[config.mk]
export PLATFORM = asap7
export DESIGN_NAME = control_unit
export DESIGN_NICKNAME = d
export VERILOG_FILES = /design/src/rtl/mult_proc_pkg.sv /design/src/rtl/dec3to8.sv /design/src/rtl/control_unit.sv
export SDC_FILE = /design/constraint.sdc
export NUM_CORES = 1
export LEC_CHECK = 0
export ABC_AREA = 1
export BUFFER_PORTS_ARGS = -buffer_cell BUFx2_ASAP7_75t_R
export CORE_ASPECT_RATIO = 0.9
export CORE_MARGIN = 0.75
export CORE_UTILIZATION = 45
export CORNER = BC
export CTS_BUF_LIST = BUFx8_ASAP7_75t_R
export CTS_CLUSTER_DIAMETER = 30
export DETAILED_ROUTE_END_ITERATION = 7
export PLACE_DENSITY = 0.76
export SLEW_MARGIN = 20
export SYNTH_ARGS = -nofsm -noshare
export SYNTH_HDL_FRONTEND = slang
export SYNTH_SLANG_ARGS = --single-unit
[constraint.sdc]
# times in ps, capacitances in fF
create_clock -name clock -period 390 [get_ports clock]
set_input_delay 78 -clock clock [delete_from_list [all_inputs] [get_ports clock]]
set_output_delay 78 -clock clock [all_outputs]
set_load 1 [all_outputs]
[src/rtl/mult_proc_pkg.sv]
// Shared definitions for the multi-cycle processor control path:
// opcodes, ALU codes, FSM states and instruction field positions.
package mult_proc_pkg;

  localparam logic [3:0] OP_MV  = 4'b0000;
  localparam logic [3:0] OP_MVI = 4'b0001;
  localparam logic [3:0] OP_ADD = 4'b0010;
  localparam logic [3:0] OP_SUB = 4'b0011;
  localparam logic [3:0] OP_AND = 4'b0100;
  localparam logic [3:0] OP_OR  = 4'b0101;

  localparam logic [1:0] ALU_ADD = 2'b00;
  localparam logic [1:0] ALU_SUB = 2'b01;
  localparam logic [1:0] ALU_AND = 2'b10;
  localparam logic [1:0] ALU_OR  = 2'b11;

  localparam int OP_MSB = 9;
  localparam int OP_LSB = 6;
  localparam int X_MSB  = 5;
  localparam int X_LSB  = 3;
  localparam int Y_MSB  = 2;
  localparam int Y_LSB  = 0;

  typedef enum logic [2:0] {
    S_IDLE = 3'd0,
    S_T0   = 3'd1,
    S_T1   = 3'd2,
    S_T2   = 3'd3,
    S_T3   = 3'd4
  } state_t;

  function automatic logic is_alu_op(input logic [3:0] op);
    logic r;
    case (op)
      OP_ADD, OP_SUB, OP_AND, OP_OR: r = 1'b1;
      default:                       r = 1'b0;
    endcase
    return r;
  endfunction

  function automatic logic [1:0] alu_code(input logic [3:0] op);
    logic [1:0] r;
    case (op)
      OP_ADD:  r = ALU_ADD;
      OP_SUB:  r = ALU_SUB;
      OP_AND:  r = ALU_AND;
      OP_OR:   r = ALU_OR;
      default: r = ALU_ADD;
    endcase
    return r;
  endfunction

endpackage

[src/rtl/dec3to8.sv]
// 3-to-8 one-hot decoder with enable; output is all-zero when disabled.
module dec3to8 (
  input  logic [2:0] idx,
  input  logic       en,
  output logic [7:0] onehot
);

  // one-hot expansion of the register index
  always_comb begin
    onehot = 8'h00;
    if (en) begin
      onehot[idx] = 1'b1;
    end else begin
      onehot = 8'h00;
    end
  end

endmodule

[src/rtl/control_unit.sv]
// Control FSM for a small multi-cycle processor: sequences mv, mvi and
// two-operand ALU instructions over a shared bus, one state per clock.
module control_unit
  import mult_proc_pkg::*;
(
  input  logic       clock,
  input  logic       reset,
  input  logic       run,
  input  logic [9:0] ir,
  output logic       ir_write,
  output logic [7:0] r_in,
  output logic [7:0] r_out,
  output logic       din_out,
  output logic       a_in,
  output logic       g_in,
  output logic       g_out,
  output logic [1:0] alu_op,
  output logic       done,
  output logic       busy
);

  state_t     state_q, state_d;
  logic [3:0] opcode;
  logic [2:0] x_idx, y_idx;
  logic [7:0] x_hot, y_hot;
  logic       active;

  assign opcode = ir[OP_MSB:OP_LSB];
  assign x_idx  = ir[X_MSB:X_LSB];
  assign y_idx  = ir[Y_MSB:Y_LSB];
  assign active = (state_q != S_IDLE);

  dec3to8 u_dec_x (.idx(x_idx), .en(active), .onehot(x_hot));
  dec3to8 u_dec_y (.idx(y_idx), .en(active), .onehot(y_hot));

  // next-state selection; run only matters in IDLE
  always_comb begin
    state_d = state_q;
    case (state_q)
      S_IDLE: begin
        if (run) state_d = S_T0;
        else     state_d = S_IDLE;
      end
      S_T0: state_d = S_T1;
      S_T1: begin
        if (is_alu_op(opcode)) state_d = S_T2;
        else                   state_d = S_IDLE;
      end
      S_T2:    state_d = S_T3;
      S_T3:    state_d = S_IDLE;
      default: state_d = S_IDLE;
    endcase
  end

  // state register, cleared asynchronously so an instruction aborts at once
  always_ff @(posedge clock or posedge reset) begin
    if (reset) state_q <= S_IDLE;
    else       state_q <= state_d;
  end

  // control outputs decoded from state and ir; only one bus driver per state
  always_comb begin
    ir_write = 1'b0;
    r_in     = 8'h00;
    r_out    = 8'h00;
    din_out  = 1'b0;
    a_in     = 1'b0;
    g_in     = 1'b0;
    g_out    = 1'b0;
    alu_op   = ALU_ADD;
    done     = 1'b0;
    busy     = active;
    case (state_q)
      S_T0: ir_write = 1'b1;
      S_T1: begin
        case (opcode)
          OP_MV: begin
            r_out = y_hot;
            r_in  = x_hot;
            done  = 1'b1;
          end
          OP_MVI: begin
            din_out = 1'b1;
            r_in    = x_hot;
            done    = 1'b1;
          end
          OP_ADD, OP_SUB, OP_AND, OP_OR: begin
            r_out = x_hot;
            a_in  = 1'b1;
          end
          default: done = 1'b1;
        endcase
      end
      S_T2: begin
        if (is_alu_op(opcode)) begin
          r_out  = y_hot;
          g_in   = 1'b1;
          alu_op = alu_code(opcode);
        end else begin
          r_out = 8'h00;
        end
      end
      S_T3: begin
        if (is_alu_op(opcode)) begin
          g_out = 1'b1;
          r_in  = x_hot;
          done  = 1'b1;
        end else begin
          r_in = 8'h00;
        end
      end
      default: busy = active;
    endcase
  end

endmodule

## After elaboration in Yosys (flattened, before gate mapping)

Index checks and enable logic that the tools add are counted.
Widths: inputs -> output; s select.

- Muxes and demuxes: 32
- Equality and inequality tests: 9
- $lt $le $gt $ge: 4
- Reduce and logical (&&, ||, !) cells: 7

Operator list:

| operator | count |
|---|---|
| $pmux 8 s2 | 3 |
| $mux 8 | 5 |
| $mux 1 | 16 |
| $pmux 3 s4 | 1 |
| $eq 4x2->1 const B | 2 |
| $eq 4x3->1 const B | 2 |
| $lt 3x4->1 const B | 2 |
| $demux 1 s3 | 2 |
| $eq 3x2->1 const B | 2 |
| $ge 3x1->1 const B | 2 |
| $mux 2 | 3 |
| $pmux 2 s3 | 1 |
| $eq 4x1->1 const B | 1 |
| $logic_not 4->1 | 1 |
| $reduce_or 4->1 | 1 |
| $eq 3x1->1 const B | 1 |
| $eq 3x3->1 const B | 1 |
| $logic_not 3->1 | 1 |
| $reduce_bool 3->1 | 1 |
| $logic_and 1x1->1 | 2 |
| $pmux 1 s2 | 1 |
| $reduce_or 2->1 | 1 |

- Output and inout port bits: 25
- Bits in registers: 3
- Word-level logic and storage cells: 53

## Depth between registers and ports, before layout

Gate-level depths: netlist of run 1.

- Depth in word-level cells: 7
- Gate-level depth with buffers: 7
- Gate-level depth less buffers: 6

## Hierarchy

Synthesis of run 1 repeated with hierarchy kept, for this count alone.

- Cells, all modules: 114
- Area total of the unflattened synthesis: 11.285 µm²

Modules (own cells, without submodules):

| module | cells each | sequential area each (µm²) | times used | area an instance (µm²) |
|---|---|---|---|---|
| control_unit | 80 | 1.137 | 1 | 7.932 |
| dec3to8 | 17 | 0.000 | 2 | 1.677 |

## Worst setup path before layout of run 1

Ideal clock, no wire load.

- Kind: input -> output
- Start: input ir[9]
- End: output r_in[0]
- Data required time: 312.0 ps
- Arrival: 167.0 ps
- Slack: 145.0 ps
- Buffers on the path: 0
- Stages on the path: 6
- Path through: INVx1 > NAND3x2 > NAND2x2 > NAND2x1 > NAND2x2 > AND2x2

- Longest elaborated chain between the ends: 6
- Elaborated cells between the ends (all ways): 13
- Those cells by class: eq/ne: 5; mux: 5; reduce/logical: 3

Ends and longest elaborated chain:

| item | RTL line | source |
|---|---|---|
| start, declared | control_unit.sv:9 | `input logic [9:0] ir,` |
| $eq 4x2->1 or $eq 4x3->1 (tied branches) | mult_proc_pkg.sv:34 | `case (op)` |
| $reduce_or 4->1 | mult_proc_pkg.sv:34 |  |
| $mux 1 | mult_proc_pkg.sv:34 |  |
| $mux 1 | control_unit.sv:73 | `case (state_q)` |
| $mux 8 | control_unit.sv:104 | `if (is_alu_op(opcode)) begin` |
| $pmux 8 s2 (*) | control_unit.sv:73 |  |
| end, declared | control_unit.sv:11 | `output logic [7:0] r_in,` |

Every way passes the cells marked *; elsewhere a longest branch is shown, timed or not. The select of a mux whose other input is x is not followed.

## Worst setup path in the final report of run 1

- Start: register state_q[2]
- End: output r_out[4]

- Longest elaborated chain between the ends: 4
- Elaborated cells between the ends (all ways): 8
- Those cells by class: eq/ne: 2; mux: 5; reduce/logical: 1

Ends and longest elaborated chain:

| item | RTL line | source |
|---|---|---|
| start, declared | control_unit.sv:22 | `state_t state_q, state_d;` |
| start signal, assigned | control_unit.sv:58 | `else state_q <= state_d;` |
| $reduce_bool 3->1 | control_unit.sv:31 | `assign active = (state_q != S_IDLE);` |
| $mux 8 | dec3to8.sv:11 | `if (en) begin` |
| $pmux 8 s2 or $mux 8 (tied branches) | control_unit.sv:76, control_unit.sv:95 |  |
| $pmux 8 s2 (*) | control_unit.sv:73 |  |
| end, declared | control_unit.sv:12 | `output logic [7:0] r_out,` |

Every way passes the cells marked *; elsewhere a longest branch is shown, timed or not.

==> metrics.txt, run 1 <==
Leak 0.009045 uW; Netlist cell types 21; largest net degree at the start of global routing 10; Fmax 3387 MHz; synth top area cells NAND2x1, NOR2x1, OAI21x1; antenna cells 0; flops & latches, synth 3; DR pass1 iterations 2; area delta synth->final 37.50%; Peak VDD IR 3.953 mV; Iter 0 DRT Violations 18; Clock transition at path regs 7 ps; Setup CP Type reg2out; DRC violations left 0; MaxCap Viol Count 0; Min-Delay Path Class in2async; Worst Path Max Fanout 9; routed vias 971; DP HPWL 200.3 um; Mapped Area 10.96 um2; # port buffers 37; GR peak layer M3; row cnt 17; ys async rst share 1.000; max FFs per register 3; first-pass GRT wire length 388 um; post-placement cell count 176; DIE WIDTH 6.703 um; Final Cycle Share 0.7570; Die ar. 41.44 um2; Die Ht 6.183 um; fin cells 180; Slew HR 0.7689; Routed WL per cell 1.256 um; nets@finish 160; core area 23.79 um2; P per Cell Area 10530 nW/um2; clock latency at the later pin of the worst-skew pair 30 ps; syn_area_per_cell 0.1044 um2; status finished clean; IO Pins 38; Slew @ Worst Pin 73.96 ps; clock sinks 3; CP required 312 ps; post_cts resized 0; Largest regs state_q (3); H-tree Lvls 1; post-synth top area share 0.1596; Final Max Slew Viols 0; Clock Path Buffers 2; Biggest register state_q; vias in the first global route 990; Synth area leader NAND2x1; postcts setup bufs 0; root buf cell BUFx8; TritonCTS buffer count 3; M3 usage 0.1554; Worst setup EP type output pin; DRT antenna net count 0; # hold bufs at CTS 0; Setup TNS 0 ps; TritonCTS clock tree built; WL final 226 um; Startpoint Class register; GRT overflow 0; Arr. time, crit path 217 ps; Vias per Instance 5.394; GRT M4 Usage 0.03291; Initial Utilization 0.4608; Worst Skew 0.4911 ps; Tmin final 295.2 ps; GPL Wtd Cong 0.4934; Mapped Cells 105; routing usage on M2 0.1400; Main synth FF type DFFASRHQNx1; register area share after synthesis 0.1037; RSZ-0062 raised after global routing false; yosys warns 1; Final Hold Violating Endpoints 0; endpoints failing setup 0; layout cell share with drive strength beyond 1 0.4110; all-layer global routing usage 0.07451
==> per-stage QoR <==
step	hold WS, ps	cell area [um2]	setup WS [ps]	power (uW)	utilization
global placement	66.21	14.51	106.9	115.7	0.6097
floorplan	63.17	11.05	145.0	101.6	-
CTS	49.41	15.08	96.24	159.4	0.6336
global route	50.02	15.08	85.22	165.3	0.6336
finish	48.94	15.08	94.79	158.7	0.6336
detailed placement	68.02	14.51	104.8	116.4	0.6097
==> final timing paths <==
kind | start | endpoint | slack [ps] | cells past startpoint
worst min register to register | state_q[1] | state_q[2] | 68 | 3
worst max register to register | state_q[2] | state_q[0] | 219 | 5
min in group clock | run | state_q[0] | 61 | 2
worst min-delay path | reset | state_q[0] | 49 | 2
max in group asynchronous | reset | state_q[1] | 333 | 2
worst max-delay path | state_q[2] | r_out[4] | 95 | 7
==> cell families after synthesis <==
kind of cell | synth area share
other cells | 0.003989
compound gates | 0.2074
buf+inv | 0.1024
simple gates | 0.5824
flops | 0.1037
==> cell type report <==
class / count / area [um2]
clock inverters: 1 / 0.04374
well taps: 34 / 0.9914
multi-input cells: 82 / 8.661
repair buffers: 37 / 2.697
inverters: 17 / 0.8894
flip-flops and latches: 3 / 1.137
tie cells: 3 / 0.1312
clock buffers: 3 / 0.5249
fillers: 154 / 8.719
==> per-layer routing <==
metal,up-vias,wire (um)
M1,401,-
M2,483,76
M3,63,108
M4,24,24
M5,0,16
M6,0,0
M7,-,0
==> power by group <==
| part | switching [uW] | internal, uW | total (uW) |
|---|---|---|---|
| combinational | 57.5 | 32.2 | 89.7 |
| sequential | 11.0 | 15.5 | 26.5 |
| clock | 7.36 | 35.1 | 42.5 |
| total | 75.8 | 82.9 | 159 |
==> layout by cell type (no fill, tap or decap), types with 2 or more instances in the layout <==
cell type / netlist / routed
AND2x2: 9 / 9
AND3x1: 3 / 3
AO21x1: 2 / 2
AOI21x1: 5 / 5
BUFx2: 0 / 37
BUFx8: 0 / 3
DFFASRHQNx1: 3 / 3
INVx1: 14 / 15
NAND2x1: 20 / 20
NAND2x2: 3 / 3
NAND3x1: 3 / 3
NAND3x2: 2 / 2
NOR2x1: 18 / 18
NOR2x2: 2 / 2
OAI21x1: 13 / 13
TIEHIx1: 1 / 3
==> cells in the mapped netlist, types with 2 or more instances <==
library cell	number
NAND3x1	3
AO21x1	2
NAND2x1	20
NOR2x2	2
OAI21x1	13
NOR2x1	18
INVx1	14
NAND3x2	2
AND2x2	9
NAND2x2	3
AND3x1	3
AOI21x1	5
DFFASRHQNx1	3
==> worst max-delay path, cell delays in order (launching register included) <==
cell and delay [ps]:
DFFASRHQNx1 55, INVx1 18, NOR2x1 13, NAND2x1 20, AOI21x1 31, NAND2x1 21
OAI21x1 10, BUFx2 15
Note: power is estimated with default switching activity, not from simulation.
==> run 2: changes to the inputs <==
==> constraint.sdc (replaced) <==
# times in ps, capacitances in fF
create_clock -name clock -period 295 [get_ports clock]
set_input_delay 59 -clock clock [delete_from_list [all_inputs] [get_ports clock]]
set_output_delay 59 -clock clock [all_outputs]
set_load 1 [all_outputs]
==> run 2 against run 1 <==
Final cell count unchanged. Largest power group unchanged. Cell area unchanged. Clock skew about the same. Combinational power increased by 33%. Utilization unchanged. Clock power increased by 32%. Critical endpoint unchanged. Global-route usage decreased by 0.25 points.
==> metrics.txt, run 2 (synthesis gave the netlist of run 1 again) <==
post_cts resized 0; Final Hold Violating Endpoints 0; nets@finish 160; Arr. time, crit path 216 ps; max FFs per register 3; Tmin final 274.7 ps; Die ar. 41.44 um2; H-tree Lvls 1; Peak VDD IR 5.230 mV; M4 routed WL 23 um; # port buffers 37; TritonCTS buffer count 3; Leak 0.009045 uW; first-pass GRT wire length 379 um; row cnt 17; cells on worst reg2reg path 5; postcts setup bufs 0; most frequent cells in the layout BUFx2, NAND2x1, NOR2x1, INVx1, OAI21x1; Finished Core Util 0.6336; status finished clean; DIE WIDTH 6.703 um; RSZ-0062 raised after global routing false; Slew HR 0.7712; DRC violations left 0; routed vias 965; P per Cell Area 13900 nW/um2; Worst Skew 0.4640 ps; wire length on M3 103 um; Final Cycle Share 0.9313; MaxCap Viol Count 0; max layer used M5; hold_ws 29.57 ps; Worst setup EP type output pin; Min-Delay Path Class in2async; Setup CP Type reg2out; IO Pins 38; Routed WL per cell 1.239 um; DP HPWL 200.7 um; all-layer global routing usage 0.07206; DR pass1 iterations 2; clock latency at the later pin of the worst-skew pair 30 ps; layout cell share with drive strength beyond 1 0.4110; Slew @ Worst Pin 73.23 ps; GRT overflow 0; Setup WS post-layout 20.26 ps; clock sinks 3; Die Ht 6.183 um; WL final 223 um; endpoints failing setup 0; Largest regs state_q (3); area delta synth->final 37.50%; Startpoint Class register; Iter 0 DRT Violations 15; GPL Wtd Cong 0.4919; WL M2 77 um; CP required 236 ps; Initial Utilization 0.4608; Final Max Slew Viols 0; vias in the first global route 969; Vias per Instance 5.361; Fmax 3640 MHz; Worst Path Max Fanout 9; Setup TNS 0 ps; DRT antenna net count 0; antenna cells 0; root buf cell BUFx8; # hold bufs at CTS 0; Clock Path Buffers 2; core area 23.79 um2; Clock transition at path regs 7 ps; Biggest register state_q; TritonCTS clock tree built; worst slack, placed 47.86 ps; leading cell type in the layout, fill and taps excluded BUFx2; largest net degree at the start of global routing 10
[run 2: cell counts in the layout (fill, tap and decap cells not counted)]
Identical to the previous run, type by type.
[run 2: cell type report]
type	count	area [um2]
multi-input combinational	82	8.661
tie	3	0.1312
inverter	17	0.8894
fill	155	8.719
tap	34	0.9914
clock buffer	3	0.5249
timing repair buffer	37	2.697
clock inverter	1	0.04374
sequential	3	1.137
[run 2: final timing paths]
| path | start | end | slack [ps] |
|---|---|---|---|
| max | state_q[2] | r_out[4] | 20 |
| min | reset | state_q[0] | 30 |
| max reg2reg | state_q[2] | state_q[0] | 124 |
| min reg2reg | state_q[1] | state_q[2] | 68 |
| max in group asynchronous | reset | state_q[1] | 257 |
| min in group clock | run | state_q[0] | 42 |
[run 2: critical path: stages, from the launching register on]
cell and delay (ps):
DFFASRHQNx1 55, INVx1 18, NOR2x1 13, NAND2x1 20, AOI21x1 31, NAND2x1 20, OAI21x1 10, BUFx2 15
[run 2: per-stage QoR]
step                      power (uW)  instances  cell area [um2]
final                          209.6        180            15.08
after global routing           218.1        180            15.08
after CTS                      210.8        180            15.08
after detailed placement       154.0        176            14.51
after global placement         153.0        176            14.51
after floorplan                134.3        107            11.05
[run 2: routing by layer]
layer,vias to the layer above,GRT usage
M5,0,0.03941
M2,473,0.1361
M7,-,0
M1,401,-
M3,67,0.1496
M6,0,0
M4,24,0.02760
[run 2: power breakdown]
part           switching, uW  internal (uW)  leakage (uW)
combinational           76.0           42.6       0.00825
clock                   9.67           46.4      0.000473
sequential              14.4           20.5      0.000323
==> run 3: changes to the inputs <==
--- a/config.mk
+++ b/config.mk
@@ -5,16 +5,15 @@
 export SDC_FILE = /design/constraint.sdc
 export NUM_CORES = 1
 export LEC_CHECK = 0
-export ABC_AREA = 1
+export ABC_AREA = 0
 export BUFFER_PORTS_ARGS = -buffer_cell BUFx2_ASAP7_75t_R
-export CORE_ASPECT_RATIO = 0.9
 export CORE_MARGIN = 0.75
 export CORE_UTILIZATION = 45
 export CORNER = BC
 export CTS_BUF_LIST = BUFx8_ASAP7_75t_R
 export CTS_CLUSTER_DIAMETER = 30
 export DETAILED_ROUTE_END_ITERATION = 7
-export PLACE_DENSITY = 0.76
+export PLACE_DENSITY = 0.8
 export SLEW_MARGIN = 20
 export SYNTH_ARGS = -nofsm -noshare
 export SYNTH_HDL_FRONTEND = slang
==> run 3 against run 2 <==
Setup slack worse by 2.5 ps. Combinational power is 11% lower. Clock-buffer cell count stayed put. Sequential power is 5% lower. Global-route usage is 0.20 points higher. Die area is 15% lower. Clock skew is 0.067 ps higher. First-iteration DRC count is 53% higher. Critical path type unchanged. Synthesized area is 19% lower. Via count is 0.62% lower.
==> metrics.txt, run 3 <==
status finished clean; Worst setup EP type output pin; postcts setup bufs 0; routed vias 959; Routed WL per cell 1.373 um; Die Ht 5.952 um; Peak VDD IR 6.555 mV; reg-to-reg startpoint state_q[1]; Clock Path Buffers 2; area delta synth->final 45.59%; clock sinks 3; IO Pins 38; DR pass1 iterations 2; Final Cycle Share 0.9398; Min-Delay Path Class in2async; crit path launch state_q[1]; Clock transition at path regs 7 ps; syn_area_per_cell 0.1115 um2; flops & latches, synth 3; worst reg-to-reg setup slack 137 ps; Final Hold Violating Endpoints 0; endpoints failing setup 0; antenna cells 0; Final Max Slew Viols 0; RSZ-0062 raised after global routing false; Main synth FF type DFFASRHQNx1; post_cts resized 0; first-pass GRT wire length 345 um; Setup TNS 0 ps; GRT overflow 0; Tmin final 277.2 ps; H-tree Lvls 1; cells on worst reg2reg path 3; Synth area leader DFFASRHQNx1; Setup CP Type reg2out; Slew @ Worst Pin 61.03 ps; Startpoint Class register; DIE WIDTH 5.952 um; TritonCTS buffer count 3; core area 19.13 um2; Synth top cells by count INVx1, AND2x2, AND3x1, AND4x1; M4 routed WL 21 um; yosys warns 1; TritonCTS clock tree built; Critical R2R Capture state_q[1]; nets@finish 135; Worst Path Max Fanout 8; Biggest register state_q; P per Cell Area 15060 nW/um2; Arr. time, crit path 218 ps; root buf cell BUFx8; Worst Setup EP r_in[7]; leading cell type in the layout, fill and taps excluded BUFx2; vias in the first global route 867; Mapped Area 8.923 um2; # port buffers 37; layout cell share with drive strength beyond 1 0.5868; post-synth top area share 0.1275; Vias per Instance 6.268; MaxCap Viol Count 0; DRT antenna net count 0; Initial Utilization 0.4665; Leak 0.008026 uW; Largest regs state_q (3); most frequent cell after synthesis INVx1; clock latency at the later pin of the worst-skew pair 31 ps; # hold bufs at CTS 0; register area share after synthesis 0.1275; Netlist cell types 26; CP required 236 ps; GPL Wtd Cong 0.5304; Iter 0 DRT Violations 23; Mapped Cells 80; WL final 210 um; synth top area cells DFFASRHQNx1, AND2x2, AND4x1; wire length on M3 95 um; DRC violations left 0; DP HPWL 176.2 um; Fmax 3607 MHz; Worst Skew 0.5307 ps; most frequent cells in the layout BUFx2, INVx1, AND2x2, AND3x1, AND4x1; all-layer global routing usage 0.07409; Slew HR 0.8093; Design Power 195.6 uW; max FFs per register 3; Die ar. 35.43 um2; largest net degree at the start of global routing 12; ys async rst share 1.000; WL M2 80 um; row cnt 16
-- run 3: area by class of cell --
class | count | area [um2]
Clock buffer | 3 | 0.5249
Clock inverter | 1 | 0.04374
Fill cell | 129 | 6.138
Inverter | 16 | 0.7290
Multi-Input combinational cell | 58 | 6.794
Sequential cell | 3 | 1.137
Tap cell | 32 | 0.9331
Tie cell | 3 | 0.1312
Timing Repair Buffer | 37 | 2.697
-- run 3: kinds of logic (layout without fill, tap and decap cells) --
| group | Yosys count | count (layout) | share of synthesized area |
|---|---|---|---|
| XOR/XNOR | 1 | 1 | 0.01961 |
| buffers and inverters | 18 | 57 | 0.1062 |
| other | 1 | 3 | 0.004902 |
| AND/OR/NAND/NOR | 42 | 42 | 0.5212 |
| AO/OA/AOI/OAI | 15 | 15 | 0.2206 |
| flip-flops | 3 | 3 | 0.1275 |
-- run 3: metal layers --
layer / up-vias / part of all wire / GRT usage
M7: - / 0 / 0
M6: 0 / 0 / 0
M5: 0 / 0.062 / 0.02949
M4: 24 / 0.10 / 0.03325
M3: 83 / 0.45 / 0.1322
M2: 477 / 0.38 / 0.1685
M1: 375 / - / -
-- run 3: through the flow --
| stage | worst slack [ps] | area, um2 | cells | hold slack (ps) | util |
|---|---|---|---|---|---|
| finish | 17.76 | 12.99 | 153 | 29.13 | 0.6791 |
| detailed placement | 40.91 | 12.42 | 149 | 65.24 | 0.6494 |
| CTS | 18.25 | 12.99 | 153 | 29.51 | 0.6791 |
| global placement | 42.06 | 12.42 | 149 | 63.87 | 0.6494 |
| global route | 11.87 | 12.99 | 153 | 29.42 | 0.6791 |
| floorplan | 73.65 | 9.010 | 82 | 49.72 | - |
-- run 3: worst max-delay path: stages (launching register included) --
cell,delay (ps)
DFFASRHQNx1,58
INVx1,30
AND3x1,25
OA31x2,27
AND5x1,31
BUFx2,14
-- run 3: how the worst min path moves through the flow --
stage	depth (start not counted)	from	to	slack (ps)
global route	2	reset	state_q[2]	29
global placement	2	reset	state_q[2]	64
finish	2	reset	state_q[2]	29
CTS	2	reset	state_q[2]	30
detailed placement	2	reset	state_q[2]	65
floorplan	1	reset	state_q[0]	50
-- run 3: power by group --
part,leakage [uW],internal [uW],total [uW],switching [uW]
Combinational,0.00723,49.9,106,56.5
Clock,0.000473,46.4,56.1,9.67
Sequential,0.000323,20.7,33.1,12.5
